<file path="src/rtl/mod_pkg.sv">
// Shared definitions for the repeated-subtraction modulus unit (control unit + datapath).
// Control codes are the {we, s} pair the control unit drives into the datapath.
package mod_pkg;

  localparam int MOD_WIDTH = 8;

  typedef enum logic [1:0] {
    ADD   = 2'b00,
    COMP  = 2'b01,
    SMALL = 2'b10,
    LARGE = 2'b11
  } cu_state_t;

  typedef logic [1:0] ctl_t;

  localparam ctl_t CTL_LOAD = 2'b10;
  localparam ctl_t CTL_STEP = 2'b11;
  localparam ctl_t CTL_IDLE = 2'b00;

endpackage

</file>
<file path="src/rtl/mod_sub_cmp.sv">
// Combinational subtract/compare of remainder against divisor; zero latency, no flow control.
module mod_sub_cmp #(
  parameter int WIDTH = 8
) (
  input  logic [WIDTH-1:0] r,
  input  logic [WIDTH-1:0] b,
  output logic [WIDTH-1:0] diff,
  output logic             lt
);

  assign diff = r - b;
  assign lt   = (r < b);

endmodule

</file>
<file path="src/rtl/mod_dp.sv">
// Datapath for R = A mod B by repeated subtraction, one action per clock as decoded from {we, s}.
// x is purely registered-state based, so there is no combinational path from any input to it.
module mod_dp
  import mod_pkg::*;
#(
  parameter int WIDTH = MOD_WIDTH,
  parameter int CNT_W = 8
) (
  input  logic             CLK,
  input  logic             reset,
  input  logic [WIDTH-1:0] a,
  input  logic [WIDTH-1:0] b,
  input  logic             we,
  input  logic             s,
  input  logic             result,
  output logic             x,
  output logic [WIDTH-1:0] r,
  output logic             r_valid,
  output logic [CNT_W-1:0] iter_cnt,
  output logic             div_zero
);

  logic [WIDTH-1:0] r_q;
  logic [WIDTH-1:0] b_q;
  logic [WIDTH-1:0] diff;
  logic             lt;
  ctl_t             ctl;

  mod_sub_cmp #(.WIDTH(WIDTH)) u_sub_cmp (
    .r    (r_q),
    .b    (b_q),
    .diff (diff),
    .lt   (lt)
  );

  // A zero divisor reports "done" so the control unit terminates with r = A.
  assign x   = lt | (b_q == '0);
  assign r   = r_q;
  assign ctl = {we, s};

  always_ff @(posedge CLK) begin
    if (reset) begin
      r_q      <= '0;
      b_q      <= '0;
      iter_cnt <= '0;
      r_valid  <= 1'b0;
      div_zero <= 1'b0;
    end else begin
      r_valid <= result & ~we;
      if (ctl == CTL_LOAD) begin
        r_q      <= a;
        b_q      <= b;
        iter_cnt <= '0;
        div_zero <= (b == '0);
      end else if (ctl == CTL_STEP && !x) begin
        r_q <= diff;
        if (iter_cnt != '1) begin
          iter_cnt <= iter_cnt + 1'b1;
        end
      end
    end
  end

endmodule

</file>
<file path="config.mk">
export PLATFORM = ihp-sg13g2
export DESIGN_NAME = mod_dp
export DESIGN_NICKNAME = d
export VERILOG_FILES = /design/src/rtl/mod_pkg.sv /design/src/rtl/mod_sub_cmp.sv /design/src/rtl/mod_dp.sv
export SDC_FILE = /design/constraint.sdc
export NUM_CORES = 1
export LEC_CHECK = 0
export ABC_AREA = 1
export BUFFER_PORTS_ARGS = -buffer_cell sg13g2_buf_2
export CAP_MARGIN = 20
export CORE_MARGIN = 18
export CORE_UTILIZATION = 49
export DETAILED_ROUTE_END_ITERATION = 16
export PLACE_DENSITY = 0.77
export SLEW_MARGIN = 40
export SYNTH_ARGS = -nofsm -noshare
export SYNTH_HDL_FRONTEND = slang
export SYNTH_SLANG_ARGS = --single-unit
</file>
<file path="constraint.sdc">
create_clock -name CLK -period 1.4 [get_ports CLK]
set_input_delay 0.14 -clock CLK [delete_from_list [all_inputs] [get_ports CLK]]
set_output_delay 0.14 -clock CLK [all_outputs]
set_load 0.1 [all_outputs]
</file>
==> flow_metrics.env, run 1 <==
export IMPL_wl_metal3_um=2540
export IMPL_cts_max_level=2
export IMPL_crit_chain="inv_4 -> nor2_2 -> o21ai_1 -> nand2_1 -> nand2_2 -> nand2_2 -> nand2_2 -> nand2_2 -> nand3_1 -> nand3_1 -> nand2_2 -> nand3_1 -> buf_4 -> buf_8 -> buf_8 -> nand3_1 -> a21oi_2"
export IMPL_crit_type="reg -> reg"
export IMPL_yosysMostFrequentCell="nand2_1"
export IMPL_cp_end_kind="register"
export IMPL_ys_ff_latch=26
export IMPL_grt_pass1_vias=1784
export IMPL_pin_count=40
export IMPL_drive_gt1_share_pct=24.9
export IMPL_n_antenna_cell=0
export IMPL_synth_comb_area_leader="simple AND/OR/NAND/NOR gates"
export IMPL_path_buf_inv=4
export IMPL_synth_top_flop_cell="dfrbpq_1"
export IMPL_holdWs_ns=0.0715
export IMPL_drc=0
export IMPL_synth_cell_types=26
export IMPL_synth_simple_gate_area_share_pct=29.5
export IMPL_cts_clk_slew_worst_paths_ns=0.05
export IMPL_wl_metal2_um=3630
export IMPL_r2r_cells=17
export IMPL_grt_pass1_wl_um=10500
export IMPL_hold_violations=0
export IMPL_routed_via_density=5.07
export IMPL_yosys_area_share_xor_xnor_pct=3.97
export IMPL_coreArea_um2=5810
export IMPL_antenna_found_initial=0
export IMPL_outcome="finished with violations"
export IMPL_cap_violations=0
export IMPL_cp_arrival_ns=1.56
export IMPL_hold_path_class="in -> reg"
export IMPL_min_delay_start="we"
export IMPL_clock_skew_ns=0.00553
export IMPL_die_w_um=113
export IMPL_max_stage_delay_ns=0.21
export IMPL_syn_area_per_cell_um2=13.3
export IMPL_first_iter_violations=92
export IMPL_wl_um=6520
export IMPL_cp_max_fo=7
export IMPL_n_fill_cell=310
export IMPL_cts_sinks=26
export IMPL_place_congestion=0.486
export IMPL_critPathMostFrequentCell="nand2_2"
export IMPL_synth_area_leaders="dfrbpq_1 (44%), a21oi_1 (8.7%), nand2_1 (7.7%)"
export IMPL_synthDominantCellAreaShare_pct=43.6
export IMPL_reg2reg_from="b_q[1]"
export IMPL_port_buffers=39
export IMPL_dp_hpwl_um=4790
export IMPL_wl_per_cell_um=19.1
export IMPL_fin_crit_ns=1.49
export IMPL_stdcell_area_um2=4040
export IMPL_areaGrowthSynthToFinish_pct=38.1
export IMPL_drv_fanout=0
export IMPL_yosysTopAreaCell="dfrbpq_1"
export IMPL_vdd_drop_max_v=0.00692
export IMPL_synth_common_cells="nand2_1 (31), a21oi_1 (28), dfrbpq_1 (26), inv_1 (26), nor2_1 (26)"
export IMPL_die_height_um=113
export IMPL_final_util_pct=69.5
export IMPL_required_ns=1.47
export IMPL_power_density_nw_per_um2=502
export IMPL_synth_compound_area_share_pct=14.1
export IMPL_fin_nets=361
export IMPL_detailroute_via_count=1730
export IMPL_worstHoldEndpoint="r_valid"
export IMPL_fin_tns_setup_ns=-0.816
export IMPL_cts_made_buffers=5
export IMPL_p_leak_uw=0.130
export IMPL_firstDrtPassIters=4
export IMPL_routed_top_layer="Metal4"
export IMPL_maxSlewViolCount=0
export IMPL_insertion_delay_ns=0.20
export IMPL_yosys_mux_area_fraction_pct=0
export IMPL_cts_tree="built"
export IMPL_dieArea_um2=12800
export IMPL_finalSetupViolations=16
export IMPL_rsz0062_at_grt="yes"
export IMPL_grt_usage_pct=7.37
export IMPL_grt_max_degree=9
export IMPL_violations="setup timing"
export IMPL_ctsHoldBuffers=0
export IMPL_yosysSeqAreaShare_pct=43.6
export IMPL_critPathLaunchType="register"
export IMPL_clock_fmax_mhz=671
export IMPL_placed_area_um2=3680
export IMPL_well_tap_count=0
export IMPL_cp_slowest_cell="dfrbpq_2"
export IMPL_synth_cell_area_um2=2920
export IMPL_row_count=20
export IMPL_worst_slack_ns=-0.0902
export IMPL_slew_headroom_pct=88.2
export IMPL_tightest_slew_ns=0.296
export IMPL_wl_metal4_um=350
export IMPL_grt_overflow=0
export IMPL_reg2reg_slack_ns=-0.09
export IMPL_netlist_instances=219
export IMPL_cts_buffer_depth=2
export IMPL_crit_family="simple AND/OR/NAND/NOR gates"
export IMPL_start_util_pct=50.3
export IMPL_min_path_cells=2
export IMPL_ant_nets=0
export IMPL_regToRegEndpoint="r[0]"
export IMPL_root_buffer="buf_4"
export IMPL_post_route_period_util_pct=106
export IMPL_ys_warnings_count=1
## power breakdown
group          internal [uW]  switching [uW]  total [uW]
Clock                    145             166         311
Combinational            249             379         627
Sequential              1060            25.8        1090
## per-layer routing
| layer | track usage [%] | vias to the layer above |
|---|---|---|
| Metal1 | - | 936 |
| Metal2 | 20.5 | 725 |
| Metal3 | 10.0 | 69 |
| Metal4 | 0.342 | 0 |
| Metal5 | 0 | - |
## area by class of cell
| type | count | area (um2) | share of cell area, % |
|---|---|---|---|
| flip-flops and latches | 26 | 1290 | 31.9 |
| inverters | 29 | 167 | 4.14 |
| repair buffers | 97 | 867 | 21.5 |
| multi-input cells | 155 | 1430 | 35.5 |
| clock buffers | 6 | 79.8 | 1.98 |
| tie cells | 26 | 189 | 4.68 |
| clock inverters | 2 | 10.9 | 0.270 |
## placed cells by master, fill, tap and decap left out, types with 10 or more instances in the layout
cell	n
buf_1	51
buf_2	41
inv_1	28
nand2_1	27
tiehi	26
nor2_1	24
a21oi_1	24
dfrbpq_1	18
nand3_1	14
o21ai_1	12
nand2_2	10
## sequential cells by signal, indices dropped and copies added, names as in the netlist
register	cells
div_zero	1
r	8
b_q	8
iter_cnt	8
r_valid	1
## what timing repair did
item | CTS | global route
setup endpoints to repair | 17 | 17
setup buffers | 20 | 4
gates resized for setup | 9 | 10
pin swaps | 7 | 7
## metrics by stage
step                      total power, uW  setup WS [ns]  std cells
after floorplan                      1480         -0.137        244
after global placement               1630        0.00859        311
after detailed placement             1640        -0.0821        311
after CTS                            2010        -0.0446        338
after global routing                 2110         -0.229        341
final                                2030        -0.0902        341
## kinds of logic (layout without fill, tap and decap cells)
family / after synthesis / count (layout)
XOR/XNOR: 8 / 8
other: 1 / 26
flip-flops: 26 / 26
AND/OR/NAND/NOR: 103 / 103
buffers and inverters: 37 / 134
AO/OA/AOI/OAI: 44 / 44
## worst max-delay path by stage
stage,startpoint,endpoint,slack [ns],cells after the start
detailed placement,b_q[1],r[1],-0.08,16
floorplan,r[1],iter_cnt[6],-0.14,15
CTS,b_q[0],x,-0.04,14
finish,b_q[1],r[0],-0.09,17
global route,b_q[1],r[0],-0.23,17
global placement,b_q[1],iter_cnt[3],0.009,16
Power figures use the tool's default switching activity.
==> run 2, diff against run 1 <==
CELL_PAD_IN_SITES_DETAIL_PLACEMENT = 1   (was unset)
CELL_PAD_IN_SITES_GLOBAL_PLACEMENT = 1   (was unset)
CORE_UTILIZATION = 37   (was 49)
PLACE_DENSITY = unset   (was 0.77)
PLACE_DENSITY_LB_ADDON = 0.1   (was unset)
==> run 2 against run 1 <==
Against the previous run: the flow still finishes with violations (setup timing); register-to-register slack gained 0.03 ns; sequential power is essentially flat; global-route usage shrank 0.96 points; via count shrank 3.7%; total power shrank 0.95%; design area shrank 0.85%; largest power group unchanged.
==> flow_metrics.env, run 2 (synthesized netlist as in run 1, its figures left out) <==
export IMPL_outcome="finished with violations"
export IMPL_violations="setup timing"
export IMPL_placed_cells=311
export IMPL_grt_overflow=0
export IMPL_slew_headroom_pct=87.8
export IMPL_port_buffers=39
export IMPL_drc=0
export IMPL_finalSetupViolations=17
export IMPL_hold_path_class="in -> reg"
export IMPL_wl_um=6780
export IMPL_grt_usage_pct=6.41
export IMPL_reg2reg_from="b_q[0]"
export IMPL_use_metal4_pct=0
export IMPL_min_path_cells=2
export IMPL_die_w_um=125
export IMPL_wl_per_cell_um=20.0
export IMPL_stdcell_area_um2=4000
export IMPL_critPathLaunchType="register"
export IMPL_worst_slack_ns=-0.0592
export IMPL_register_area_um2=1290
export IMPL_fin_cells=339
export IMPL_n_antenna_cell=0
export IMPL_drive_gt1_share_pct=25.4
export IMPL_areaGrowthSynthToFinish_pct=36.9
export IMPL_cp_arrival_ns=1.54
export IMPL_final_cell_mix="buf_1 (48), buf_2 (43), inv_1 (28), nand2_1 (27), tiehi (26)"
export IMPL_cts_buffer_depth=2
export IMPL_place_congestion=0.483
export IMPL_final_common_cell="buf_1"
export IMPL_cp_end_kind="register"
export IMPL_grt_busiest_layer="Metal2"
export IMPL_final_util_pct=52.1
export IMPL_p_comb_share_pct=30.1
export IMPL_well_tap_count=0
export IMPL_coreArea_um2=7680
export IMPL_regToRegEndpoint="iter_cnt[1]"
export IMPL_ant_nets=0
export IMPL_start_util_pct=38.1
export IMPL_min_delay_start="we"
export IMPL_grtUsagemetal3_pct=9.83
export IMPL_n_fill_cell=592
export IMPL_root_buffer="buf_4"
export IMPL_cts_max_level=2
export IMPL_worstHoldEndpoint="r_valid"
export IMPL_grt_pass1_vias=1823
export IMPL_cap_violations=0
export IMPL_cts_sinks=26
export IMPL_fin_tns_setup_ns=-0.596
export IMPL_reg2reg_slack_ns=-0.06
export IMPL_detailroute_via_count=1666
export IMPL_r2r_cells=16
export IMPL_cts_clk_slew_worst_paths_ns=0.05
export IMPL_firstDrtPassIters=4
export IMPL_clock_fmax_mhz=685
export IMPL_cp_max_fo=8
export IMPL_dp_hpwl_um=5270
export IMPL_required_ns=1.48
export IMPL_hold_violations=0
export IMPL_grt_pass1_wl_um=11200
export IMPL_clkPwrFrac_pct=15.7
export IMPL_fin_nets=359
export IMPL_sw_frac_of_total_pct=28.2
export IMPL_placed_area_um2=3680
export IMPL_maxSlewViolCount=0
export IMPL_sequentialPowerShare_pct=54.1
export IMPL_insertion_delay_ns=0.20
export IMPL_tightest_slew_ns=0.307
export IMPL_antenna_found_initial=0
export IMPL_multiInputGateArea_um2=1430
export IMPL_dieArea_um2=15600
export IMPL_pin_count=40
export IMPL_rsz0062_at_grt="yes"
export IMPL_grtUsagemetal2_pct=16.7
export IMPL_first_iter_violations=68
export IMPL_p_sw_uw=567
export IMPL_post_route_period_util_pct=104
export IMPL_clock_skew_ns=0.00672
export IMPL_row_count=23
export IMPL_cts_tree="built"
export IMPL_crit_type="reg -> reg"
export IMPL_fin_crit_ns=1.46
export IMPL_power_density_nw_per_um2=502
export IMPL_p_int_uw=1440
export IMPL_vdd_drop_max_v=0.00535
export IMPL_p_leak_uw=0.209
export IMPL_drv_fanout=0
export IMPL_routed_via_density=4.91
export IMPL_cts_made_buffers=5
export IMPL_grt_max_degree=9
export IMPL_die_height_um=125
## run 2: changes by cell type in the layout (fill, tap and decap cells not counted), sizes merged
cell and delta:
buf -2
## run 2: worst max path at each step
stage | end | cells past startpoint | from | slack (ns)
2_1_floorplan | iter_cnt[6] | 15 | r[1] | -0.14
3_3_place_gp | r[0] | 16 | b_q[1] | 0.01
3_5_place_dp | iter_cnt[0] | 16 | b_q[1] | -0.06
4_1_cts | x | 14 | b_q[0] | -0.06
5_1_grt | iter_cnt[1] | 16 | b_q[0] | -0.23
6_report | iter_cnt[1] | 16 | b_q[0] | -0.06
## run 2: stage by stage
step	worst slack (ns)	hold slack, ns	power, uW
2_1_floorplan	-0.137	0.198	1480
3_3_place_gp	0.0127	0.274	1640
3_5_place_dp	-0.0558	0.276	1650
4_1_cts	-0.0573	0.0635	2010
5_1_grt	-0.234	0.0626	2120
6_report	-0.0592	0.0731	2010
## run 2: final cells by class
class	instances	share of cell area, %
clock buffer	6	2.00
tie	26	4.72
multi-input combinational	155	35.7
sequential	26	32.2
timing repair buffer	95	20.8
clock inverter	2	0.272
inverter	29	4.26
## run 2: what timing repair did
| item | in CTS | in global routing |
|---|---|---|
| pin swaps | 10 | 7 |
| setup buffers | 19 | 2 |
| endpoints found under the hold margin | 0 | 0 |
| hold buffers | 0 | 0 |
| setup endpoints to repair | 17 | 17 |
| cloned | 0 | 0 |
| resized for setup | 12 | 6 |
## run 2: power by group through the flow
stage	clock, uW	combinational, uW	sequential, uW
after CTS	333	596	1080
after detailed placement	0	546	1100
after global placement	0	541	1100
after floorplan	0	285	1200
after global routing	362	667	1090
final	316	605	1090
## run 2: critical path, cell delays in order, from the launching register on
cell and delay, ns:
dfrbpq_2 0.21, inv_4 0.03, nor2_2 0.04, o21ai_1 0.11, nand2_1 0.08, nand2_2 0.04
nand2_2 0.04, nand2_2 0.04, nand2_2 0.05, nand3_1 0.05, nand3_1 0.11, nand2_2 0.05
nand3_1 0.13, buf_4 0.14, nand2b_1 0.12, nand2_1 0.05, nor2_1 0.04
## run 2: metal layers
metal / share of wire [%] / routed length, um
Metal5: 0 / 0
Metal4: 0.50 / 34
Metal3: 44 / 2960
Metal2: 56 / 3780
==> run 3, diff against run 2 <==
CORE_UTILIZATION = 38   (was 37)
RECOVER_POWER = 25   (was unset)
SYNTH_HIERARCHICAL = 1   (was unset)
==> run 3 against run 2 <==
Against the previous run: the flow still finishes with violations (setup timing); register-to-register slack got worse by 0.18 ns; largest power group unchanged; synthesized cell count decreased by 5.5%; final cell count decreased by 4.4%; count of clock-buffer cells in the layout unchanged; critical path depth increased by 3; total power increased by 11%; first-iteration DRC count decreased by 46%; sequential cell count unchanged; combinational power increased by 31%; highest routed layer unchanged; largest cell class unchanged; global-route usage decreased by 0.24 points; via count decreased by 4.4%.
==> flow_metrics.env, run 3 <==
export IMPL_synth_cell_types=23
export IMPL_total_power_uw=2220
export IMPL_grt_pass1_vias=1746
export IMPL_cts_clk_slew_worst_paths_ns=0.06
export IMPL_post_route_period_util_pct=121
export IMPL_clock_skew_ns=0.00962
export IMPL_cts_tree="built"
export IMPL_slew_headroom_pct=82.8
export IMPL_synth_cell_area_um2=2900
export IMPL_cap_violations=0
export IMPL_p_leak_uw=0.185
export IMPL_maxSlewViolCount=0
export IMPL_finalSetupViolations=17
export IMPL_coreArea_um2=7220
export IMPL_yosysTopAreaCell="dfrbpq_1"
export IMPL_detailroute_via_count=1593
export IMPL_cp_end_kind="output port"
export IMPL_die_height_um=123
export IMPL_cts_made_buffers=5
export IMPL_power_density_nw_per_um2=548
export IMPL_placed_cells=297
export IMPL_areaGrowthSynthToFinish_pct=39.6
export IMPL_start_util_pct=40.1
export IMPL_antenna_found_initial=0
export IMPL_firstDrtPassIters=4
export IMPL_grt_usage_pct=6.17
export IMPL_drc=0
export IMPL_fin_crit_ns=1.69
export IMPL_synth_top_flop_cell="dfrbpq_1"
export IMPL_placed_area_um2=3720
export IMPL_cts_max_level=2
export IMPL_vdd_drop_max_v=0.00618
export IMPL_n_antenna_cell=0
export IMPL_cp_arrival_ns=1.55
export IMPL_synth_area_leaders="dfrbpq_1 (44%), a21oi_1 (7.5%), nand2_1 (6.5%)"
export IMPL_outcome="finished with violations"
export IMPL_multiInputGateArea_um2=1500
export IMPL_required_ns=1.26
export IMPL_routed_via_density=4.92
export IMPL_row_count=22
export IMPL_dp_hpwl_um=5190
export IMPL_tightest_slew_ns=0.430
export IMPL_netlist_instances=207
export IMPL_ant_nets=0
export IMPL_crit_type="reg -> out"
export IMPL_rsz0062_at_grt="yes"
export IMPL_fin_tns_setup_ns=-3.82
export IMPL_drive_gt1_share_pct=26.9
export IMPL_stdcell_area_um2=4050
export IMPL_reg2reg_slack_ns=-0.24
export IMPL_violations="setup timing"
export IMPL_register_area_um2=1280
export IMPL_preCtsSetupSlack_ns=-0.125
export IMPL_syn_area_per_cell_um2=14.0
export IMPL_clock_fmax_mhz=592
export IMPL_cts_sinks=26
export IMPL_well_tap_count=0
export IMPL_wl_per_cell_um=20.4
export IMPL_ctsHoldBuffers=0
export IMPL_fin_cells=324
export IMPL_synthDominantCellAreaShare_pct=44.0
export IMPL_synth_common_cells="dfrbpq_1 (26), nand2_1 (26), a21oi_1 (24), inv_1 (23), nor2b_1 (19)"
export IMPL_fin_nets=344
export IMPL_drv_fanout=0
export IMPL_final_cell_mix="buf_1 (46), buf_2 (37), tiehi (26), inv_1 (24)"
export IMPL_cp_max_fo=2
export IMPL_hold_violations=0
export IMPL_hold_path_class="in -> reg"
export IMPL_ys_ff_latch=26
export IMPL_cts_buffer_depth=2
export IMPL_place_congestion=0.483
export IMPL_grt_max_degree=9
export IMPL_final_common_cell="buf_1"
export IMPL_yosysSeqAreaShare_pct=44.0
export IMPL_critPathLaunchType="register"
export IMPL_worst_slack_ns=-0.289
export IMPL_grt_overflow=0
export IMPL_die_w_um=123
export IMPL_n_fill_cell=550
export IMPL_grt_pass1_wl_um=10700
export IMPL_first_iter_violations=37
export IMPL_root_buffer="buf_4"
export IMPL_wl_um=6620
export IMPL_port_buffers=39
export IMPL_dieArea_um2=15200
export IMPL_ys_warnings_count=4
export IMPL_pin_count=40
export IMPL_insertion_delay_ns=0.20
-- run 3: cell types whose count changed in the layout (fill, tap and decap cells not counted), moves of 5 or more --
cell	change
buf_2	-6
nand2_2	+10
nor2_1	-19
nand2_1	-9
nor2b_1	+12
o21ai_1	+5
-- run 3: where the power goes --
group / switching, uW / internal, uW / total, uW
Clock: 178 / 145 / 323
Sequential: 33.1 / 1070 / 1100
Combinational: 442 / 351 / 794
-- run 3: cell families after synthesis --
group,after synthesis,share of synthesized area [%]
and+or+nand+nor,92,28.4
AOI/OAI and AO/OA,42,13.3
DFF,26,44.0
other,1,0.250
buffers and inverters,30,6.14
xor gates and xnor gates,16,8.02
-- run 3: per-stage QoR --
stage / hold WS [ns] / utilization [%]
5_1_grt: 0.0822 / 56.0
3_3_place_gp: 0.298 / 51.5
2_1_floorplan: 0.198 / -
3_5_place_dp: 0.293 / 51.5
4_1_cts: 0.0819 / 55.3
6_report: 0.0789 / 56.0
-- run 3: repair_timing --
action	4_1_cts	5_1_grt
resized for setup	5	16
endpoints found under the setup margin	17	17
setup buffers	21	5
pin swaps	6	6
-- run 3: worst paths after layout --
check / cells past startpoint / end / from
worst max-delay path: 19 / x / b_q[1]
worst min-delay path: 2 / r_valid / reset
worst max register to register: 19 / iter_cnt[7] / b_q[1]
worst min register to register: 1 / div_zero / div_zero
-- run 3: worst max-delay path, stage by stage, from the launching register on --
cell      delay, ns
dfrbpq_2       0.20
inv_4          0.03
nor2_2         0.03
o21ai_1        0.11
nand2_1        0.09
nand2_2        0.05
buf_1          0.08
nand2_2        0.05
nand2_2        0.04
nand2_2        0.05
nand2_2        0.05
nand2_2        0.05
nand2_2        0.04
nand2_2        0.05
nand3_1        0.05
nand2_2        0.07
nor2_2         0.08
buf_2          0.10
inv_4          0.03
buf_16         0.08
-- run 3: cell type report --
class                      instances  share of cell area (%)
clock inverter                     2                   0.269
clock buffer                       6                    1.97
timing repair buffer              89                    20.8
multi-input combinational        150                    37.0
tie                               26                    4.66
inverter                          25                    3.68
sequential                        26                    31.7
-- run 3: routing by layer --
layer / routed length, um / up-vias / track usage [%]
Metal4: 46 / 0 / 0
Metal2: 3760 / 686 / 15.8
Metal5: 0 / - / 0
Metal3: 2810 / 14 / 9.66
Metal1: - / 893 / -
